## src/rtl/risc_pkg.sv

```systemverilog
// Shared datapath definitions: word width and steering destination encoding.
package risc_pkg;

  localparam int unsigned WORD_W = 16;

  typedef enum logic {
    DEST_OUT0 = 1'b0,
    DEST_OUT1 = 1'b1
  } dest_e;

endpackage

```

## src/rtl/demux_fifo.sv

```systemverilog
// Small synchronous FIFO holding words steered to one destination.
// Count-based full/empty. The read data is forced to zero while the FIFO is empty.
module demux_fifo #(
  parameter int unsigned WIDTH = 16,
  parameter int unsigned DEPTH = 2
) (
  input  logic             clk,
  input  logic             rst_n,
  input  logic             push,
  input  logic [WIDTH-1:0] wdata,
  output logic             full,
  input  logic             pop,
  output logic [WIDTH-1:0] rdata,
  output logic             empty
);

  localparam int unsigned PTR_W = (DEPTH > 1) ? $clog2(DEPTH) : 1;
  localparam int unsigned CNT_W = $clog2(DEPTH + 1);

  logic [WIDTH-1:0] r_mem [DEPTH];
  logic [PTR_W-1:0] r_wr_ptr;
  logic [PTR_W-1:0] r_rd_ptr;
  logic [CNT_W-1:0] r_count;
  logic             w_push;
  logic             w_pop;

  // Guard against overflow/underflow locally so the FIFO is safe on its own.
  assign w_push = push & ~full;
  assign w_pop  = pop & ~empty;

  assign full  = (r_count == CNT_W'(DEPTH));
  assign empty = (r_count == '0);
  assign rdata = empty ? '0 : r_mem[r_rd_ptr];

  always_ff @(posedge clk or negedge rst_n) begin
    if (!rst_n) begin
      r_wr_ptr <= '0;
      r_rd_ptr <= '0;
      r_count  <= '0;
    end else begin
      if (w_push) r_wr_ptr <= r_wr_ptr + PTR_W'(1);
      if (w_pop)  r_rd_ptr <= r_rd_ptr + PTR_W'(1);
      case ({w_push, w_pop})
        2'b10:   r_count <= r_count + CNT_W'(1);
        2'b01:   r_count <= r_count - CNT_W'(1);
        default: r_count <= r_count;
      endcase
    end
  end

  always_ff @(posedge clk) begin
    if (w_push) r_mem[r_wr_ptr] <= wdata;
  end

endmodule

```

## src/rtl/demux1_to_2_buf.sv

```systemverilog
// Registered 1-to-2 steering block with an independent FIFO per destination.
// Optional macro DEMUX_STEER_COUNT_EN adds per-destination accepted-word counters cnt0/cnt1.
module demux1_to_2_buf
  import risc_pkg::*;
#(
  parameter int unsigned WIDTH = WORD_W,
  parameter int unsigned DEPTH = 2
) (
  input  logic             clk,
  input  logic             rst_n,
  input  logic             in_valid,
  output logic             in_ready,
  input  logic             in_sel,
  input  logic [WIDTH-1:0] in_data,
  output logic             out0_valid,
  input  logic             out0_ready,
  output logic [WIDTH-1:0] out0_data,
  output logic             out1_valid,
  input  logic             out1_ready,
  output logic [WIDTH-1:0] out1_data
`ifdef DEMUX_STEER_COUNT_EN
  ,
  output logic [15:0]      cnt0,
  output logic [15:0]      cnt1
`endif
);

  dest_e w_sel;
  logic  w_accept;
  logic  w_push0;
  logic  w_push1;
  logic  w_pop0;
  logic  w_pop1;
  logic  w_full0;
  logic  w_full1;
  logic  w_empty0;
  logic  w_empty1;

  assign w_sel = dest_e'(in_sel);

  // Ready comes only from registered FIFO state, so a full FIFO stays
  // closed for one cycle even if it is popped in that same cycle.
  assign in_ready = (w_sel == DEST_OUT1) ? ~w_full1 : ~w_full0;
  assign w_accept = in_valid & in_ready;
  assign w_push0  = w_accept & (w_sel == DEST_OUT0);
  assign w_push1  = w_accept & (w_sel == DEST_OUT1);

  assign out0_valid = ~w_empty0;
  assign out1_valid = ~w_empty1;
  assign w_pop0     = out0_valid & out0_ready;
  assign w_pop1     = out1_valid & out1_ready;

  demux_fifo #(
    .WIDTH (WIDTH),
    .DEPTH (DEPTH)
  ) u_fifo0 (
    .clk   (clk),
    .rst_n (rst_n),
    .push  (w_push0),
    .wdata (in_data),
    .full  (w_full0),
    .pop   (w_pop0),
    .rdata (out0_data),
    .empty (w_empty0)
  );

  demux_fifo #(
    .WIDTH (WIDTH),
    .DEPTH (DEPTH)
  ) u_fifo1 (
    .clk   (clk),
    .rst_n (rst_n),
    .push  (w_push1),
    .wdata (in_data),
    .full  (w_full1),
    .pop   (w_pop1),
    .rdata (out1_data),
    .empty (w_empty1)
  );

`ifdef DEMUX_STEER_COUNT_EN
  logic [15:0] r_cnt0;
  logic [15:0] r_cnt1;

  always_ff @(posedge clk or negedge rst_n) begin
    if (!rst_n) begin
      r_cnt0 <= '0;
      r_cnt1 <= '0;
    end else begin
      if (w_push0) r_cnt0 <= r_cnt0 + 16'd1;
      if (w_push1) r_cnt1 <= r_cnt1 + 16'd1;
    end
  end

  assign cnt0 = r_cnt0;
  assign cnt1 = r_cnt1;
`endif

endmodule

```

## config.mk

```make
export PLATFORM = asap7
export DESIGN_NAME = demux1_to_2_buf
export DESIGN_NICKNAME = d
export VERILOG_FILES = /design/src/rtl/risc_pkg.sv /design/src/rtl/demux_fifo.sv /design/src/rtl/demux1_to_2_buf.sv
export SDC_FILE = /design/constraint.sdc
export NUM_CORES = 1
export LEC_CHECK = 0
export ABC_AREA = 1
export CAP_MARGIN = 20
export CELL_PAD_IN_SITES_DETAIL_PLACEMENT = 1
export CELL_PAD_IN_SITES_GLOBAL_PLACEMENT = 1
export CORE_MARGIN = 1.5
export CORE_UTILIZATION = 54
export CORNER = WC
export CTS_CLUSTER_DIAMETER = 50
export DETAILED_ROUTE_END_ITERATION = 8
export DONT_BUFFER_PORTS = 1
export GPL_ROUTABILITY_DRIVEN = 0
export GPL_TIMING_DRIVEN = 0
export PLACE_DENSITY = 0.88
export SLEW_MARGIN = 20
export SYNTH_ARGS = -nofsm -noshare
export SYNTH_HDL_FRONTEND = slang
export SYNTH_HIERARCHICAL = 1
export SYNTH_MINIMUM_KEEP_SIZE = 0
export SYNTH_SLANG_ARGS = --single-unit
```

## constraint.sdc

```tcl
# times in ps, capacitances in fF
create_clock -name clk -period 890 [get_ports clk]
set_input_delay 178 -clock clk [delete_from_list [all_inputs] [get_ports clk]]
set_output_delay 178 -clock clk [all_outputs]
set_load 10 [all_outputs]
```

==> impl_metrics.ini, run 1 <==
[power]
leakage_uw = 0.653
seqPwrFrac_pct = 29.6
p_int_uw = 260
sw_frac_of_total_pct = 52.3
power.switching_uw = 286
power.share.clock_pct = 9.4
ir_drop_mv = 3.69
p_comb_share_pct = 61.0
powerDensity_nw_per_um2 = 8650

[outcome]
status = complete, no violations

[sta]
worstMarginPinSlew_ps = 252
maxSlewViolCount = 0
finalCriticalPeriod_ps = 684
setup-tns-final_ps = 0
finClkSkew_ps = 6.54
hold_viol = 0
hold_slack_ps = 38.3
post-route-period-util_pct = 76.8
max_freq_ghz = 1.46
setup_viol = 0
relSlewSlack_pct = 21.3
rsz0062_at_grt = no

[layout]
areaGrowthSynthToFinish_pct = 6.99
drive_gt1_share_pct = 21.8
final_nets = 486
diodes = 0
stdcell_count = 543

[routing]
ant_nets = 0
vias = 3554
drt-initial-drc-count = 79
firstDrtPassIters = 2
drc = 0
wl_um = 1110
wl_per_cell_um = 2.05
viasPerCell = 6.55

[floorplan]
core-area_um2 = 107
die_h_um = 13.5
rows = 38
die_area_um2 = 181
chipWidth_um = 13.5
start_util_pct = 55.2
io_pins = 57

[worst_setup_path]
crit_buf_inv = 2
end_kind = output port
crit_type = register to output port
setup.worst_path.start_class = register
slowest_delay_ps = 142
cp_cell_sequence = NAND2x1 -> INVx3 -> BUFx12f -> AOI211x1
reg2reg_depth = 7
reg2reg_from = u_fifo0/r_count[1]
cp_top_family = flip-flops
r2r_slack_ps = 421
cp.required_ps = 712
r2r-end = u_fifo0/r_count[0]
critPathSlowestCell = DFFASRHQNx1
arrival_ps = 506
cp_max_fo = 10

[clocking]
root_buffer = BUFx2
cts.sinks = 72
cts_tree = done
clockBufferDepth = 2
cts_hold_buf = 0
cts_resized = 0
clkTransAtPathRegs_ps = 51
cts_setup_buffers = 0
h-tree-depth = 3
cts_buffers = 9
clk_latency_ps = 96

[global_route]
grt_max_degree = 12
grt_pass1_vias = 3602
grt_use_total_pct = 7.96
grt_overflow_total = 0
grt_pass1_wl_um = 1810

[synthesis]
synth_cell_types = 24
syn_area_um2 = 59.0
yosys_warnings = 34
ys_ff_latch = 72
yosysSeqAreaShare_pct = 36.7
syn_avg_cell_area_um2 = 0.132
syn_inst = 447

[hold_path]
min_path_type = primary input to asynchronous set/reset pin

[place]
portBuffers = 0
dp.final_hpwl_um = 873
dp_cells = 529

[run]
max-cap-violations = 0
[metrics by stage]
stage | util, % | instance area (um2) | power (uW) | setup slack (ps)
floorplan | - | 59.3 | 474 | 349
global route | 59.1 | 63.2 | 568 | 179
detailed placement | 57.5 | 61.5 | 503 | 318
CTS | 59.1 | 63.2 | 552 | 202
finish | 59.1 | 63.2 | 547 | 206
global placement | 57.5 | 61.5 | 498 | 322
[power groups by stage]
stage          logic, uW  registers [uW]  clock network [uW]
2_1_floorplan        311             163                   0
3_3_place_gp         333             165                   0
3_5_place_dp         337             166                   0
4_1_cts              338             162                51.6
5_1_grt              350             165                53.9
6_report             334             162                51.2
[worst max path at each step]
stage                        from             to  slack (ps)  depth (start not counted)
2_1_floorplan  u_fifo0/r_count[1]  out0_data[10]         349                          4
5_1_grt        u_fifo0/r_count[1]  out0_data[10]         179                          4
3_3_place_gp   u_fifo0/r_count[1]  out0_data[10]         322                          4
3_5_place_dp   u_fifo0/r_count[1]  out0_data[10]         318                          4
6_report       u_fifo0/r_count[1]  out0_data[10]         206                          4
4_1_cts        u_fifo0/r_count[1]  out0_data[10]         202                          4
[layer usage]
metal,share of wire (%),vias to the layer above,wire [um],GRT usage [%]
M7,0,-,0,0
M6,0,0,0,0
M5,5.1,0,57,3.43
M4,7.5,43,84,2.79
M3,48,145,538,15.8
M2,39,1935,435,16.9
M1,-,1431,-,-
[logic make-up after synthesis]
family | after synthesis | synth area share [%]
AND/OR/NAND/NOR | 57 | 9.36
XOR/XNOR | 6 | 1.63
flip-flops | 72 | 36.7
AO/OA/AOI/OAI | 170 | 36.7
buffers and inverters | 140 | 15.5
other | 2 | 0.148
[sequential cells by signal (all words and copies together), names as in the netlist]
name,cells
u_fifo0/r_count,2
u_fifo0/r_rd_ptr,1
u_fifo1/r_wr_ptr,1
u_fifo1/r_mem,32
u_fifo0/r_mem,32
u_fifo1/r_rd_ptr,1
u_fifo1/r_count,2
u_fifo0/r_wr_ptr,1
[worst reg2reg max path, delay by kind of cell (launching register included)]
family                 cells  stage delay [ps]
XOR/XNOR                   1               51
buffers and inverters      3              119
flip-flops                 1              142
AND/OR/NAND/NOR            3              137
[layout make-up]
type | count | area [um2]
clock buffer | 13 | 1.57
inverter | 114 | 5.34
tap | 76 | 2.22
clock inverter | 1 | 0.0729
buffer | 26 | 3.79
sequential | 72 | 21.7
tie | 8 | 0.350
multi-input combinational | 233 | 28.1
fill | 770 | 43.8
[cells in the mapped netlist]
cell type | n | area [um2]
NAND2x2 | 7 | 1.02
BUFx5 | 2 | 0.233
BUFx3 | 6 | 0.525
NAND2x1 | 4 | 0.350
BUFx6f | 8 | 1.17
AND3x1 | 2 | 0.175
AO21x1 | 2 | 0.175
INVx3 | 6 | 0.437
TIEHIx1 | 2 | 0.0875
NOR2x2 | 1 | 0.146
DFFHQNx1 | 64 | 18.7
NOR2x1 | 8 | 0.700
INVx1 | 100 | 4.37
DFFASRHQNx1 | 8 | 3.03
AND2x2 | 34 | 2.97
OAI21x1 | 130 | 15.2
AOI21x1 | 6 | 0.700
INVx4 | 2 | 0.175
BUFx12f | 6 | 1.57
INVx2 | 6 | 0.350
XOR2x2 | 6 | 0.962
BUFx2 | 4 | 0.292
AOI211x1 | 32 | 5.60
NOR3x1 | 1 | 0.160
[cells in the final DEF (no fill, tap or decap)]
cell,count
AOI21x1,6
BUFx2,14
BUFx5,2
BUFx3,6
INVx4,2
BUFx6f,8
INVx2,6
TIEHIx1,8
AO21x1,2
BUFx10,2
OAI21x1,130
AND2x2,34
NOR3x1,1
AOI211x1,32
DFFASRHQNx1,8
NOR2x2,1
NAND2x2,7
AND3x1,2
INVx1,100
BUFx24,1
NOR2x1,8
NAND2x1,4
XOR2x2,6
INVx3,7
DFFHQNx1,64
BUFx12f,6
Power figures use the tool's default switching activity.
==> inputs of run 2 (changes only) <==
Settings changed: ABC_AREA 1 to 0, CORE_UTILIZATION 54 to 49, PLACE_DENSITY 0.88 to 0.81.
Clock period 890 ps to 640 ps, I/O delays scaled along.
==> run 2 against run 1 <==
Against the previous run:
- synthesized cell count is 8.1% lower
- total power is 35% higher
- design area is 10% lower
- critical path depth stayed put
- wire length is 6.5% lower
- sequential cell count stayed put
- critical endpoint is now out0_data[4]
- final cell count is 6.4% lower
- highest routed layer unchanged
- core utilization is 4.0 points lower
- non-clock buffer count is 33 higher
- clock-buffer cell count is 1 higher
==> impl_metrics.ini, run 2 <==
[sta]
finClkSkew_ps = 9.99
maxSlewViolCount = 0
setup-tns-final_ps = 0
setup_viol = 0
setup_ws_ps = 26.9
finalCriticalPeriod_ps = 613
post-route-period-util_pct = 95.8
relSlewSlack_pct = 67.0
worstMarginPinSlew_ps = 106
max_freq_ghz = 1.63
hold_slack_ps = 17.4
hold_viol = 0
rsz0062_at_grt = no

[worst_setup_path]
r2r_slack_ps = 141
crit_type = register to output port
end_kind = output port
reg2reg_from = u_fifo0/r_count[1]
cp.required_ps = 512
cpMostUsedCell = BUFx2
cp_top_family = flip-flops
slowest_delay_ps = 130
crit_buf_inv = 2
cp_max_fo = 10
cp-startpoint = u_fifo0/r_count[1]
cp_cell_sequence = NAND2x1 -> BUFx2 -> OA211x2 -> BUFx2
setup.worst_path.start_class = register
arrival_ps = 485
critPathSlowestCell = DFFASRHQNx1

[routing]
drt-initial-drc-count = 92
firstDrtPassIters = 3
viasPerCell = 6.51
ant_nets = 0
vias = 3306
wl_um = 1040
drc = 0
wl_per_cell_um = 2.05

[synthesis]
yosys_warnings = 34
post-synth-top-count-cell = NAND2x1
ys_top_cells_by_area = DFFHQNx1, NAND2x1, OA211x2
synth-async-reset-ratio_pct = 11.1
syn_inst = 411
synth_cell_types = 25
ys_ff_latch = 72
synth_comb_area_leader = compound AO/OA/AOI/OAI gates
yosys.area_share.xor_xnor_pct = 1.22
synth_compound_area_share_pct = 23.2
syn_avg_cell_area_um2 = 0.128
synth_top_area_share_pct = 35.6
synth-simple-area-share_pct = 19.2
yosysSeqAreaShare_pct = 41.4
yosys.area_share.adder_pct = 0
yosysTopAreaCell = DFFHQNx1
synth_top_cells_by_count = NAND2x1, DFFHQNx1, BUFx2, INVx1, OA211x2
syn_area_um2 = 52.4
synth_flop_cell = DFFHQNx1

[clocking]
h-tree-depth = 3
cts_resized = 0
clockBufferDepth = 2
cts.sinks = 72
root_buffer = BUFx2
clk_latency_ps = 98
cts_tree = done
clkTransAtPathRegs_ps = 59
cts_buffers = 9

[global_route]
grt_overflow_total = 0
grt_max_degree = 13
grt_use_total_pct = 7.24
grt_pass1_wl_um = 1640
grt_pass1_vias = 3221

[layout]
areaGrowthSynthToFinish_pct = 8.23
drive_gt1_share_pct = 45.4
final_common_cell = NAND2x1
final_cell_area_um2 = 56.7
diodes = 0
final_nets = 451
fin_util_pct = 55.1
final_cell_mix = NAND2x1, DFFHQNx1, BUFx2
top_regs = u_fifo0/r_mem (32), u_fifo1/r_mem (32)

[power]
powerDensity_nw_per_um2 = 13000
ir_drop_mv = 4.46
leakage_uw = 0.656

[floorplan]
start_util_pct = 50.9
core-area_um2 = 103
die_area_um2 = 178
chipWidth_um = 13.3
rows = 37
io_pins = 57
die_h_um = 13.3

[place]
dp.final_hpwl_um = 760
place_area_um2 = 54.9
dp_slack_ps = 144
portBuffers = 0

[outcome]
status = complete, no violations

[run]
max-cap-violations = 0

[hold_path]
min_path_type = primary input to asynchronous set/reset pin
-- run 2: stage by stage --
step,total power [uW],std cells
3_3_place_gp,663,491
2_1_floorplan,635,417
3_5_place_dp,668,491
5_1_grt,760,508
6_report,735,508
4_1_cts,739,508
-- run 2: metal layers --
metal  routed length (um)  track usage (%)  share of wire [%]  up-vias
M1                      -                -                  -     1314
M2                    418             15.8                 40     1832
M3                    510             14.4                 49      122
M4                     73             2.46                7.0       38
M5                     39             2.73                3.7        0
M6                      0                0                  0        0
M7                      0                0                  0        -
-- run 2: what timing repair did --
action	4_1_cts	5_1_grt
endpoints found under the hold margin	8	0
hold buffers	1	0
setup buffers	0	0
-- run 2: final timing paths --
kind                                             end  cells after the start
worst max-delay path                    out0_data[4]                      4
worst min-delay path              u_fifo1/r_count[1]                      1
worst max register to register    u_fifo0/r_count[0]                      8
worst min register to register  u_fifo0/r_mem[1][13]                      2
max in group asynchronous           u_fifo0/r_rd_ptr                      1
min in group clk                 u_fifo1/r_mem[0][0]                      1
-- run 2: cell type report --
| type | instances | area, um2 |
|---|---|---|
| Clock buffer | 14 | 1.65 |
| Fill cell | 756 | 46.3 |
| Multi-Input combinational cell | 232 | 22.9 |
| Timing Repair Buffer | 1 | 0.0729 |
| Tap cell | 74 | 2.16 |
| Buffer | 58 | 5.54 |
| Clock inverter | 2 | 0.175 |
| Tie cell | 8 | 0.350 |
| Sequential cell | 72 | 21.7 |
| Inverter | 47 | 2.20 |
-- run 2: worst register-to-register path: cells and delay by family (launching register included) --
kind	cells	stage delay, ps
buffers and inverters	4	167
DFF	1	130
and+or+nand+nor	2	129
AOI/OAI and AO/OA	2	47
-- run 2: logic make-up after synthesis --
group	after synthesis
simple gates	115
compound gates	113
flops	72
other cells	2
xor+xnor	4
buf+inv	105
-- run 2: report_power, final --
part | switching, uW | total (uW) | internal, uW
Sequential | 38.6 | 237 | 198
Combinational | 251 | 424 | 173
Clock | 37.5 | 73.9 | 36.4
Total | 327 | 735 | 407
